[src/rtl/alu_exec_pkg.sv]
// Shared constants for the execute stage: opcodes, FSM states, flag bit
// positions and register-file addresses.
package alu_exec_pkg;

    // Opcodes; 0xC..0xF (and 0xB when the multiplier is not built) are NOPs
    localparam logic [3:0] OP_ADD = 4'h0;
    localparam logic [3:0] OP_SUB = 4'h1;
    localparam logic [3:0] OP_AND = 4'h2;
    localparam logic [3:0] OP_OR  = 4'h3;
    localparam logic [3:0] OP_XOR = 4'h4;
    localparam logic [3:0] OP_SHL = 4'h5;
    localparam logic [3:0] OP_SHR = 4'h6;
    localparam logic [3:0] OP_MOV = 4'h7;
    localparam logic [3:0] OP_INC = 4'h8;
    localparam logic [3:0] OP_DEC = 4'h9;
    localparam logic [3:0] OP_CMP = 4'hA;
    localparam logic [3:0] OP_MUL = 4'hB;

    typedef enum logic [1:0] {
        S_IDLE = 2'd0,
        S_WB   = 2'd1,
        S_MUL  = 2'd2
    } state_t;

    // Bit positions inside flags = {N,V,C,Z}
    localparam int FLG_Z = 0;
    localparam int FLG_C = 1;
    localparam int FLG_V = 2;
    localparam int FLG_N = 3;

    localparam logic [2:0] REG_A  = 3'd0;
    localparam logic [2:0] REG_X  = 3'd1;
    localparam logic [2:0] REG_Y  = 3'd2;
    localparam logic [2:0] REG_Z  = 3'd3;
    localparam logic [2:0] REG_SP = 4'd4;

endpackage

[src/rtl/alu_exec_unit_mul.sv]
// shift_add_mul8: 8x8 -> 16 bit sequential multiplier, one shift-add step per
// cycle for 8 cycles. A start pulse while idle loads the operands; done is
// high during the last step, with product already holding the final value.
module shift_add_mul8 (
    input  logic        clk,
    input  logic        reset,
    input  logic        start,
    input  logic [7:0]  a,
    input  logic [7:0]  b,
    output logic        done,
    output logic [15:0] product
);
    logic        active;
    logic [3:0]  cnt;
    logic [15:0] acc;
    logic [15:0] mcand;
    logic [7:0]  mplier;

    // Accumulator after the current step; on the last step this is the product
    always_comb begin
        product = acc + (mplier[0] ? mcand : 16'h0000);
        done    = active && (cnt == 4'd7);
    end

    // Operand load on start, then shift multiplicand left / multiplier right
    always_ff @(posedge clk) begin
        if (reset) begin
            active <= 1'b0;
            cnt    <= 4'd0;
            acc    <= 16'h0000;
            mcand  <= 16'h0000;
            mplier <= 8'h00;
        end else if (active) begin
            acc    <= product;
            mcand  <= mcand << 1;
            mplier <= mplier >> 1;
            if (cnt == 4'd7) begin
                active <= 1'b0;
                cnt    <= 4'd0;
            end else begin
                cnt <= cnt + 4'd1;
            end
        end else if (start) begin
            active <= 1'b1;
            cnt    <= 4'd0;
            acc    <= 16'h0000;
            mcand  <= {8'h00, a};
            mplier <= b;
        end
    end

endmodule

[src/rtl/alu_exec_unit.sv]
// alu_exec_unit: execute stage between register-file reads and write-back.
// Single-cycle ops write back one cycle after acceptance. Build with
// ALU_EXEC_MUL_EN defined to enable the 8-cycle multiply on opcode 0xB;
// without it 0xB is a NOP and busy is tied low.
module alu_exec_unit #(
    parameter int DATA_W   = 8,
    parameter int ADDR_W   = 3,
    parameter int NUM_REGS = 5
) (
    input  logic              clk,
    input  logic              reset,
    input  logic              issue_valid,
    output logic              issue_ready,
    input  logic [3:0]        opcode,
    input  logic [ADDR_W-1:0] dest_addr,
    input  logic [DATA_W-1:0] src_a,
    input  logic [DATA_W-1:0] src_b,
    output logic [ADDR_W-1:0] write_addr,
    output logic [DATA_W-1:0] write_data,
    output logic              write_enable,
    output logic [3:0]        flags,
    output logic              busy,
    output logic [1:0]        dbg_state
);
    import alu_exec_pkg::*;

    localparam int MSB = DATA_W - 1;
    localparam logic [ADDR_W:0] REG_LIMIT = (ADDR_W + 1)'(NUM_REGS);

    // Handshake: an op transfers on a rising edge where issue_valid and
    // issue_ready are both high; operands are only sampled at that edge and
    // upstream must hold the op steady while issue_ready is low.
    state_t            state;
    logic              accept;
    logic              dest_ok;
    logic [DATA_W-1:0] opnd_b;
    logic [DATA_W:0]   sum_ext;
    logic [DATA_W:0]   diff_ext;
    logic [DATA_W-1:0] alu_res;
    logic              alu_c;
    logic              alu_v;
    logic              alu_wr;
    logic              alu_upd;
    logic [3:0]        alu_flags;

    assign issue_ready = (state != S_MUL);
    assign accept      = issue_valid && issue_ready;
    assign dest_ok     = ({1'b0, dest_addr} < REG_LIMIT);
    assign dbg_state   = state;

`ifdef ALU_EXEC_MUL_EN
    logic              mul_done;
    logic [15:0]       mul_product;
    logic [ADDR_W-1:0] mul_dest;
    logic              mul_dest_ok;

    assign busy        = (state == S_MUL);
    assign mul_dest_ok = ({1'b0, mul_dest} < REG_LIMIT);

    shift_add_mul8 u_mul (
        .clk     (clk),
        .reset   (reset),
        .start   (accept && (opcode == OP_MUL)),
        .a       (src_a),
        .b       (src_b),
        .done    (mul_done),
        .product (mul_product)
    );
`else
    assign busy = 1'b0;
`endif

    // Single-cycle datapath: result, flags and write/flag-update decode.
    // Logic ops and MOV clear C; only the arithmetic ops can set V.
    always_comb begin
        opnd_b    = (opcode == OP_INC || opcode == OP_DEC)
                    ? {{(DATA_W-1){1'b0}}, 1'b1} : src_b;
        sum_ext   = {1'b0, src_a} + {1'b0, opnd_b};
        diff_ext  = {1'b0, src_a} - {1'b0, opnd_b};
        alu_res   = '0;
        alu_c     = 1'b0;
        alu_v     = 1'b0;
        alu_wr    = 1'b1;
        alu_upd   = 1'b1;
        case (opcode)
            OP_ADD, OP_INC: begin
                alu_res = sum_ext[MSB:0];
                alu_c   = sum_ext[DATA_W];
                alu_v   = (src_a[MSB] == opnd_b[MSB]) && (alu_res[MSB] != src_a[MSB]);
            end
            OP_SUB, OP_DEC, OP_CMP: begin
                alu_res = diff_ext[MSB:0];
                alu_c   = diff_ext[DATA_W];
                alu_v   = (src_a[MSB] != opnd_b[MSB]) && (alu_res[MSB] != src_a[MSB]);
                alu_wr  = (opcode != OP_CMP);
            end
            OP_AND: alu_res = src_a & src_b;
            OP_OR:  alu_res = src_a | src_b;
            OP_XOR: alu_res = src_a ^ src_b;
            OP_SHL: begin
                alu_res = {src_a[MSB-1:0], 1'b0};
                alu_c   = src_a[MSB];
            end
            OP_SHR: begin
                alu_res = {1'b0, src_a[MSB:1]};
                alu_c   = src_a[0];
            end
            OP_MOV: alu_res = src_a;
            default: begin
                alu_wr  = 1'b0;
                alu_upd = 1'b0;
            end
        endcase
        alu_flags        = 4'b0000;
        alu_flags[FLG_N] = alu_res[MSB];
        alu_flags[FLG_V] = alu_v;
        alu_flags[FLG_C] = alu_c;
        alu_flags[FLG_Z] = (alu_res == '0);
    end

    // Control FSM with registered write-back port and flags
    always_ff @(posedge clk) begin
        if (reset) begin
            state        <= S_IDLE;
            write_enable <= 1'b0;
            write_addr   <= '0;
            write_data   <= '0;
            flags        <= 4'b0000;
`ifdef ALU_EXEC_MUL_EN
            mul_dest     <= '0;
`endif
        end else begin
            write_enable <= 1'b0;
            case (state)
                S_IDLE, S_WB: begin
                    if (accept) begin
`ifdef ALU_EXEC_MUL_EN
                        if (opcode == OP_MUL) begin
                            state    <= S_MUL;
                            mul_dest <= dest_addr;
                        end else
`endif
                        begin
                            state <= S_WB;
                            if (alu_wr && dest_ok) begin
                                write_enable <= 1'b1;
                                write_addr   <= dest_addr;
                                write_data   <= alu_res;
                            end
                            if (alu_upd) begin
                                flags <= alu_flags;
                            end
                        end
                    end else begin
                        state <= S_IDLE;
                    end
                end
`ifdef ALU_EXEC_MUL_EN
                S_MUL: begin
                    if (mul_done) begin
                        state <= S_WB;
                        if (mul_dest_ok) begin
                            write_enable <= 1'b1;
                            write_addr   <= mul_dest;
                            write_data   <= mul_product[MSB:0];
                        end
                        flags        <= 4'b0000;
                        flags[FLG_N] <= mul_product[MSB];
                        flags[FLG_C] <= (mul_product[15:8] != 8'h00);
                        flags[FLG_Z] <= (mul_product[MSB:0] == '0);
                    end
                end
`endif
                default: state <= S_IDLE;
            endcase
        end
    end

endmodule

[config.mk]
export PLATFORM = ihp-sg13g2
export DESIGN_NAME = alu_exec_unit
export DESIGN_NICKNAME = d
export VERILOG_FILES = /design/src/rtl/alu_exec_pkg.sv /design/src/rtl/alu_exec_unit_mul.sv /design/src/rtl/alu_exec_unit.sv
export SDC_FILE = /design/constraint.sdc
export NUM_CORES = 1
export LEC_CHECK = 0
export BUFFER_PORTS_ARGS = -buffer_cell sg13g2_buf_2
export CAP_MARGIN = 20
export CORE_UTILIZATION = 40
export CTS_CLUSTER_DIAMETER = 80
export DETAILED_ROUTE_END_ITERATION = 10
export GPL_TIMING_DRIVEN = 1
export PLACE_DENSITY = 0.57
export SYNTH_ARGS = -nofsm -noshare
export SYNTH_HDL_FRONTEND = slang
export SYNTH_SLANG_ARGS = --single-unit
[constraint.sdc]
create_clock -name clk -period 3.1 [get_ports clk]
set_input_delay 0.31 -clock clk [delete_from_list [all_inputs] [get_ports clk]]
set_output_delay 0.31 -clock clk [all_outputs]
set_load 0.01 [all_outputs]
==> flow_summary_export.csv, run 1 <==
group,metric,value,unit
run_status,outcome,"finished, final reports clean",
timing,fin_skew,0,ps
placed_design,hpwl,10950,µm
timing,fin_crit,2221,ps
synth,yosysTopAreaCell,"dfrbpq_1",
timing,rsz0062_at_grt,"no",
placed_design,dpl_worst_slack,732.4,ps
worst_setup_path,required,3180,ps
die,initial_core_util,41.19,%
worst_setup_path,arrival,2300,ps
die,io_pins,46,
worst_setup_path,critPathMaxStageDelay,330,ps
synth,yosysSeqAreaShare,16.42,%
timing,fin_crit_sh,71.65,%
die,dieArea,21780,µm²
worst_setup_path,endpoint_kind,"register",
timing,setup_tns,0,ps
route,initialDrtViolationCount,276,
worst_setup_path,crit_path_end,"flags[0]",
die,num_tap_cells,0,
run,cap_violations,0,
final_layout,diodes,0,
grt,grt_pass1_vias,3419,
worst_setup_path,cpMaxStageDelayCell,"nor4_1",
final_layout,layout-drive-gt1-share,10.10,%
placed_design,io_buffers,42,
clock_tree,h-tree-depth,2,
synth,avgSynthCellArea,11.15,µm²
final_layout,fin_nets,550,
clock_tree,clock_latency,190,ps
clock_tree,holdBufCountCts,0,
final_layout,area_growth,10.41,%
route,drc_errors,0,
die,die_x,147.6,µm
timing,fin_ws,879.0,ps
synth,yosysUniqueCellTypes,38,
grt,grt_pass1_wl,21220,µm
synth,yosysWarnings,1,
clock_tree,ctsRootBufferMaster,"buf_4",
grt,grtUsageTotal,8.253,%
timing,setup_viol,0,
timing,worst_slew_pin_slew,359.1,ps
clock_tree,clk_pin_slew,40,ps
route,wl_per_cell,25.31,µm
timing,maxSlewViolCount,0,
route,drtAntennaViolNets,0,
clock_tree,postCtsSetupBuffers,0,
power_and_ir_drop,ir_drop,0.002473,V
worst_setup_path,crit_top_cell,"a221oi_1",
worst_setup_path,worstReg2RegEnd,"flags[0]",
route,route.layer.metal2.wl,6485,µm
timing,clock.fmax,0.4502,GHz
worst_setup_path,rrSetupSlack,2530,ps
clock_tree,cts_tree,"done",
worst_setup_path,cp_num_cells,11,
worst_setup_path,crit_fanout,8,
power_and_ir_drop,cellLeakagePower,0.4313,µW
timing,hold_ws,272.9,ps
min_path,hold_path_class,"in -> reg",
timing,drv_fanout,0,
route,wl_metal3,5978,µm
worst_setup_path,crit_path_cell_trace,"buf_2, or2_1, buf_1, o21ai_1, a21oi_1, a221oi_1, and2_1, a221oi_1, nor4_1, nor3_2, a21o_1",
route,routed_wl,13290,µm
clock_tree,clk_path_buf_depth,2,
placed_design,globalplace.congestion,0.4850,
synth,synth_top_area_share,16.42,%
synth,ys_seq_elements,17,
worst_setup_path,ff2ff_path_depth,3,
worst_setup_path,rr_startpoint,"flags[0]",
grt,grt_max_degree,9,
worst_setup_path,crit_type,"in -> reg",
die,rows,29,
clock_tree,clock-sinks,17,
worst_setup_path,cp_top_family,"compound AO/OA/AOI/OAI gates",
route,firstDrtPassIters,5,
route,wl_metal4,804,µm
route,vias,3568,
synth,syn_area,5071,µm²
grt,grt-ovfl-total,0,
synth,synth_flop_cell,"dfrbpq_1",
synth,syn_inst,455,
clock_tree,cts_buffers,5,
route,vias_per_cell,6.796,
die,coreArea,12310,µm²
grt,grt_antenna_before_repair,0,
worst_setup_path,setup.worst_path.start_class,"input pin",
timing,relSlewSlack,85.68,%
timing,finalHoldViolCount,0,
power_and_ir_drop,pwr_density_cell,124.5,nW/µm²
clock_tree,post_cts_resized,0,
die,die_h,147.6,µm
worst_setup_path,timing.critical_path.buf_inv,2,
synth,synthTopCellsByArea,"dfrbpq_1 16%, o21ai_1 10%, a21oi_1 7.5%, a221oi_1 6.6%, nand2_1 5.6%",
worst_setup_path,critPathLaunch,"opcode[2]",
cells in the mapped netlist, types with 2 or more instances:
cell      number
nand2_1       39
dfrbpq_1      17
buf_1         31
buf_2          6
a221oi_1      23
nand2_2        2
xor2_1         6
nor4_1         7
nand3_1       20
nor2_1        39
xnor2_1       10
or2_1          6
nor2b_1       20
and4_1         5
o21ai_1       58
nand3b_1       3
a22oi_1       19
and3_1         2
a21o_1        14
nor3_1        16
mux2_1         5
buf_4          3
a21oi_1       42
inv_1         20
and2_1        13
nand4_1        9
nand2b_1       9
cell families after synthesis:
family / synth area share, %
and+or+nand+nor: 33.82
AOI/OAI and AO/OA: 32.33
buffers and inverters: 10.02
DFF: 16.42
xor gates and xnor gates: 4.580
muxes: 2.541
other: 0.2863
layout by cell type, fill, tap and decap left out, drive strengths merged, types with 3 or more instances in the layout:
cell type and n:
a22oi 19, nor4 7, a21oi 43, o21ai 58, and2 13, and4 5
tiehi 18, buf 91, nand3b 3, xor2 6, a221oi 23, xnor2 10
a21o 14, dfrbpq 17, mux2 5, nor2b 20, or2 6, nand3 20
nor3 17, nand2 41, nor2 40, inv 24, nand4 9, nand2b 9
worst min-delay path by stage:
stage | end | slack [ps] | cells after the start | startpoint
finish | write_addr[0] | 270 | 2 | reset
global route | write_addr[1] | 270 | 2 | reset
CTS | write_addr[0] | 270 | 2 | reset
detailed placement | flags[1] | 300 | 2 | flags[1]
global placement | write_data[0] | 290 | 2 | write_data[0]
floorplan | flags[1] | 310 | 2 | flags[1]
layer usage:
metal,vias to the layer above,share of wire (%),track usage (%)
Metal5,-,0.15,0
Metal4,4,6.1,0.1480
Metal3,157,45,12.83
Metal2,1641,49,20.99
Metal1,1766,-,-
sequential cells by signal, summed over array words and instances, names as in the netlist:
signal and cells:
write_data 8, write_addr 3, dbg_state 1, write_enable 1
flags 4
power by group:
| part | internal, µW | total (µW) | switching, µW |
|---|---|---|---|
| Clock | 62.1 | 116 | 53.4 |
| Combinational | 99.4 | 267 | 168 |
| Sequential | 311 | 314 | 3.16 |
cell type report:
type / count / area (µm²)
fill: 826 / 6713
tie: 20 / 145.2
clock inverter: 3 / 16.33
timing repair buffer: 86 / 700.4
inverter: 21 / 116.1
multi-input combinational: 373 / 3716
sequential: 17 / 832.8
clock buffer: 5 / 72.58
through the flow:
stage	instances	utilization, %	power [µW]	instance area (µm²)
after floorplan	473	-	509.8	5202
after global placement	517	44.75	579.3	5510
after detailed placement	517	44.75	579.0	5510
after CTS	525	45.48	695.4	5599
after global routing	525	45.48	740.3	5599
final	525	45.48	697.3	5599
Note: power is estimated with default switching activity, not from simulation.
==> run 2, diff against run 1 <==
==> constraint.sdc (replaced) <==
create_clock -name clk -period 2.1 [get_ports clk]
set_input_delay 0.21 -clock clk [delete_from_list [all_inputs] [get_ports clk]]
set_output_delay 0.21 -clock clk [all_outputs]
set_load 0.01 [all_outputs]
==> run 2 against run 1 <==
  * Sequential cell count is the same
  * Global-route usage shrank 0.13 points
  * Non-clock buffer count grew 22
  * Sequential power grew 48%
  * Count of clock-buffer cells in the layout is the same
  * Via count shrank 0.81%
  * Combinational power grew 52%
  * Largest cell class unchanged
  * Highest routed layer unchanged
==> flow_summary_export.csv, run 2 (synthesis results as in run 1) <==
group,metric,value,unit
run_status,outcome,"finished, final reports clean",
route,routed_wl,13380,µm
min_path,hp-start,"reset",
die,num_tap_cells,0,
worst_setup_path,crit_path_cell_trace,"buf_2, nor2_2, buf_2, buf_1, nand2_2, nand4_1, and3_1, a221oi_1, nor4_1, nor4_1, buf_1, nor3_2, a21o_1",
clock_tree,ctsRootBufferMaster,"buf_4",
worst_setup_path,required,2170,ps
timing,fin_crit,1895,ps
min_path,hold_path_class,"in -> reg",
route,wl_per_cell,24.47,µm
route,vias_per_cell,6.470,
route,vias,3539,
power_and_ir_drop,cellLeakagePower,0.4181,µW
worst_setup_path,crit_fanout,7,
worst_setup_path,worstReg2RegEnd,"flags[0]",
power_and_ir_drop,pwr_density_cell,179.8,nW/µm²
placed_design,io_buffers,42,
worst_setup_path,critPathMaxStageDelay,290,ps
run,cap_violations,0,
route,drc_errors,0,
timing,relSlewSlack,87.86,%
worst_setup_path,cpMaxStageDelayCell,"nand4_1",
placed_design,hpwl,11150,µm
clock_tree,clk_pin_slew,40,ps
timing,clock.fmax,0.5278,GHz
clock_tree,clock_latency,180,ps
timing,finalHoldViolCount,0,
final_layout,final_common_cell,"buf_1",
final_layout,final_cells,547,
worst_setup_path,arrival,1970,ps
die,dieArea,21780,µm²
clock_tree,h-tree-depth,2,
clock_tree,clk_path_buf_depth,2,
timing,fin_skew,0,ps
worst_setup_path,rr_startpoint,"flags[0]",
placed_design,dp.cells,539,
final_layout,final_cell_mix,"61 x buf_1, 58 x o21ai_1, 47 x buf_2",
min_path,worst_hold_path.endpoint,"write_addr[1]",
worst_setup_path,setup.worst_path.start_class,"input pin",
placed_design,globalplace.congestion,0.4591,
final_layout,diodes,0,
final_layout,regMostFlops,"write_data",
grt,grt_antenna_before_repair,0,
clock_tree,cts_tree,"done",
worst_setup_path,endpoint_kind,"register",
timing,worst_slew_pin_slew,304.5,ps
final_layout,layout-drive-gt1-share,10.79,%
clock_tree,clock-sinks,17,
die,io_pins,46,
grt,grt_max_degree,9,
die,coreArea,12310,µm²
final_layout,fin_nets,572,
grt,grt_pass1_vias,3387,
worst_setup_path,ff2ff_path_depth,3,
grt,grtUsageTotal,8.119,%
grt,grt-ovfl-total,0,
route,drtAntennaViolNets,0,
clock_tree,cts_buffers,5,
timing,setup_viol,0,
clock_tree,post_cts_resized,0,
final_layout,final_core_util,46.93,%
final_layout,largestRegisters,"write_data: 8 flops, flags: 4 flops, write_addr: 3 flops",
final_layout,largest_register_ffs,8,
power_and_ir_drop,ir_drop,0.002171,V
timing,fin_crit_sh,90.23,%
die,die_x,147.6,µm
clock_tree,holdBufCountCts,0,
min_path,whs_path_depth,2,
timing,rsz0062_at_grt,"no",
die,initial_core_util,41.19,%
grt,grt_pass1_wl,20950,µm
timing,hold_ws,171.1,ps
worst_setup_path,crit_type,"in -> reg",
route,initialDrtViolationCount,312,
die,rows,29,
timing,maxSlewViolCount,0,
route,firstDrtPassIters,4,
die,die_h,147.6,µm
final_layout,area_growth,13.95,%
timing,drv_fanout,0,
worst_setup_path,rrSetupSlack,1560,ps
worst_setup_path,critPathLaunch,"opcode[2]",
clock_tree,postCtsSetupBuffers,0,
[run 2: changes by cell type in the layout (fill, tap and decap cells not counted), sizes merged]
cell,before,now
buf,91,113
[run 2: layout make-up]
class                      instances  area [µm²]
tie                               20       145.2
inverter                          21       116.1
timing repair buffer             108       869.1
fill                             839        6534
clock buffer                       5       72.58
multi-input combinational        373        3727
sequential                        17       832.8
clock inverter                     3       16.33
[run 2: routing by layer]
layer | wire length, µm | vias to the layer above | global-route usage [%]
Metal3 | 5851 | 88 | 12.27
Metal2 | 7051 | 1646 | 21.23
Metal1 | - | 1803 | -
Metal4 | 441 | 2 | 0.04228
Metal5 | 40 | - | 0
[run 2: worst max-delay path: cells and delay by family]
family	cells	cell delay, ps
simple gates	7	990
buf+inv	4	470
compound gates	2	300
[run 2: where the power goes]
part	switching, µW	internal (µW)
clock	76.3	91.6
sequential	4.96	459
combinational	249	157
total	331	708
[run 2: worst max path at each step]
stage | to | slack [ps] | cells past startpoint
final | flags[0] | 210 | 13
after floorplan | flags[0] | 400 | 12
after CTS | flags[0] | 120 | 12
after global routing | flags[0] | 40 | 13
after global placement | flags[0] | -50 | 12
after detailed placement | flags[0] | -70 | 12
[run 2: through the flow]
step | power [µW] | cell area, µm² | setup TNS, ps | setup WS (ps)
floorplan | 752.5 | 5202 | 0 | 395.9
global placement | 865.1 | 5679 | -54.67 | -54.67
detailed placement | 867.6 | 5679 | -68.15 | -68.15
CTS | 1037 | 5768 | 0 | 122.4
global route | 1106 | 5779 | 0 | 41.98
finish | 1039 | 5779 | 0 | 205.2
==> run 3, diff against run 2 <==
--- a/config.mk
+++ b/config.mk
@@ -8,10 +8,12 @@
 export BUFFER_PORTS_ARGS = -buffer_cell sg13g2_buf_2
 export CAP_MARGIN = 20
 export CORE_UTILIZATION = 40
+export CTS_BUF_LIST = sg13g2_buf_8
 export CTS_CLUSTER_DIAMETER = 80
 export DETAILED_ROUTE_END_ITERATION = 10
 export GPL_TIMING_DRIVEN = 1
 export PLACE_DENSITY = 0.57
+export SLEW_MARGIN = 15
 export SYNTH_ARGS = -nofsm -noshare
 export SYNTH_HDL_FRONTEND = slang
 export SYNTH_SLANG_ARGS = --single-unit
==> run 3 against run 2 <==
  * Register-to-register slack barely moved
  * Largest power group unchanged
  * Non-clock buffer count rose by 5
  * Die area did not move
  * Global-route usage did not move
  * Core utilization rose by 0.66 points
==> flow_summary_export.csv, run 3 (synthesis results as in run 1) <==
group,metric,value,unit
worst_setup_path,crit_fanout,7,
timing,rsz0062_at_grt,"no",
worst_setup_path,cpMaxStageDelayCell,"nand2_2",
clock_tree,cts_buffers,5,
grt,grt-ovfl-total,0,
final_layout,layout-drive-gt1-share,10.69,%
worst_setup_path,crit_path_cell_trace,"buf_2, nor2_2, buf_2, buf_1, nand2_2, nand4_1, buf_1, nand4_1, and3_1, a221oi_1, nor4_1, buf_1, nor3_2, a21o_1",
grt,grt_antenna_before_repair,0,
placed_design,dpl_worst_slack,-68.15,ps
route,initialDrtViolationCount,314,
final_layout,largestRegisters,"write_data: 8 flops, flags: 4 flops, write_addr: 3 flops",
worst_setup_path,crit_type,"in -> reg",
worst_setup_path,timing.critical_path.buf_inv,5,
placed_design,placed_area,5679,µm²
worst_setup_path,critPathMaxStageDelay,160,ps
final_layout,final_cell_mix,"66 x buf_1, 58 x o21ai_1, 47 x buf_2",
grt,grtUsageTotal,8.119,%
route,firstDrtPassIters,4,
timing,fin_crit_sh,92.08,%
route,drtAntennaViolNets,0,
grt,grt_max_degree,9,
min_path,hold_path_class,"in -> reg",
clock_tree,cts_tree,"done",
die,initial_core_util,41.19,%
worst_setup_path,rrSetupSlack,1560,ps
placed_design,io_buffers,42,
final_layout,final_common_cell,"buf_1",
power_and_ir_drop,cellLeakagePower,0.4149,µW
final_layout,diodes,0,
final_layout,largest_register_ffs,8,
final_layout,fin_nets,577,
worst_setup_path,ff2ff_path_depth,3,
die,dieArea,21780,µm²
die,die_h,147.6,µm
clock_tree,clock-sinks,17,
final_layout,fillers,836,
die,io_pins,46,
route,drc_errors,0,
timing,worst_slew_pin_slew,305.7,ps
clock_tree,clk_path_buf_depth,2,
timing,finalHoldViolCount,0,
clock_tree,h-tree-depth,2,
power_and_ir_drop,finalPower,1142,µW
grt,grt_pass1_wl,20940,µm
worst_setup_path,critPathLaunch,"opcode[1]",
die,die_x,147.6,µm
final_layout,area_growth,15.56,%
timing,fin_ws,166.3,ps
die,num_tap_cells,0,
route,wl_per_cell,24.27,µm
worst_setup_path,required,2120,ps
clock_tree,ctsRootBufferMaster,"buf_8",
timing,maxSlewViolCount,0,
worst_setup_path,cp_top_family,"simple AND/OR/NAND/NOR gates",
clock_tree,clock_latency,140,ps
final_layout,regMostFlops,"write_data",
route,routed_wl,13400,µm
worst_setup_path,crit_top_cell,"buf_1",
timing,fin_skew,0,ps
route,vias_per_cell,6.431,
final_layout,fin_area,5861,µm²
power_and_ir_drop,pwr_density_cell,194.8,nW/µm²
timing,fin_crit,1934,ps
worst_setup_path,cp_num_cells,14,
timing,clock.fmax,0.5172,GHz
run,cap_violations,0,
grt,grt_pass1_vias,3386,
timing,relSlewSlack,87.81,%
worst_setup_path,rr_startpoint,"flags[0]",
worst_setup_path,arrival,1950,ps
worst_setup_path,endpoint_kind,"register",
die,coreArea,12310,µm²
clock_tree,clk_pin_slew,20,ps
power_and_ir_drop,ir_drop,0.003050,V
timing,setup_viol,0,
min_path,whs_path_depth,2,
min_path,worst_hold_path.endpoint,"write_addr[0]",
route,vias,3550,
clock_tree,holdBufCountCts,0,
timing,drv_fanout,0,
die,rows,29,
min_path,hp-start,"reset",
worst_setup_path,setup.worst_path.start_class,"input pin",
placed_design,globalplace.congestion,0.4591,
placed_design,hpwl,11150,µm
worst_setup_path,worstReg2RegEnd,"flags[0]",
timing,setup_tns,0,ps
run_status,outcome,"finished, final reports clean",
run 3: changes by cell type in the layout (fill, tap and decap cells not counted):
cell   change
buf_8      +5
buf_1      +5
buf_4      -5
run 3: worst max path at each step:
stage | end | slack (ps)
after global placement | flags[0] | -50
final | flags[0] | 170
after floorplan | flags[0] | 400
after global routing | flags[0] | 40
after CTS | flags[0] | 70
after detailed placement | flags[0] | -70
run 3: where the power goes:
group / internal (µW) / switching, µW / total [µW]
combinational: 159 / 250 / 409
clock: 179 / 88.1 / 268
sequential: 461 / 5.01 / 466
run 3: repair_timing:
action                     CTS  global route
hold endpoints to repair     0             0
setup endpoints to repair    0             2
resized for setup            0             1
setup buffers                0             5
run 3: per-layer routing:
metal	routed length, µm	global-route usage (%)	vias up	part of all wire, %
Metal3	5826	12.18	131	43
Metal4	638	0.04228	2	4.8
Metal5	24	0	-	0.18
Metal1	-	-	1814	-
Metal2	6908	21.33	1603	52
run 3: area by class of cell:
class	count	area [µm²]	area share, %
repair buffers	113	905.4	15.45
tie cells	20	145.2	2.477
multi-input cells	373	3727	63.59
inverters	21	116.1	1.981
flip-flops and latches	17	832.8	14.21
clock inverters	3	16.33	0.2786
clock buffers	5	117.9	2.012
run 3: worst reg2reg max path, stage delays in order, from the launching register on:
cell      delay, ps
dfrbpq_1        190
inv_1            40
nor3_1          100
a21o_1          100
run 3: stage by stage:
step,instances,hold slack (ps),utilization [%]
2_1_floorplan,473,300.1,-
3_5_place_dp,539,300.1,46.12
6_report,552,221.3,47.60
3_3_place_gp,539,295.6,46.12
4_1_cts,547,220.9,47.21
5_1_grt,552,222.5,47.60
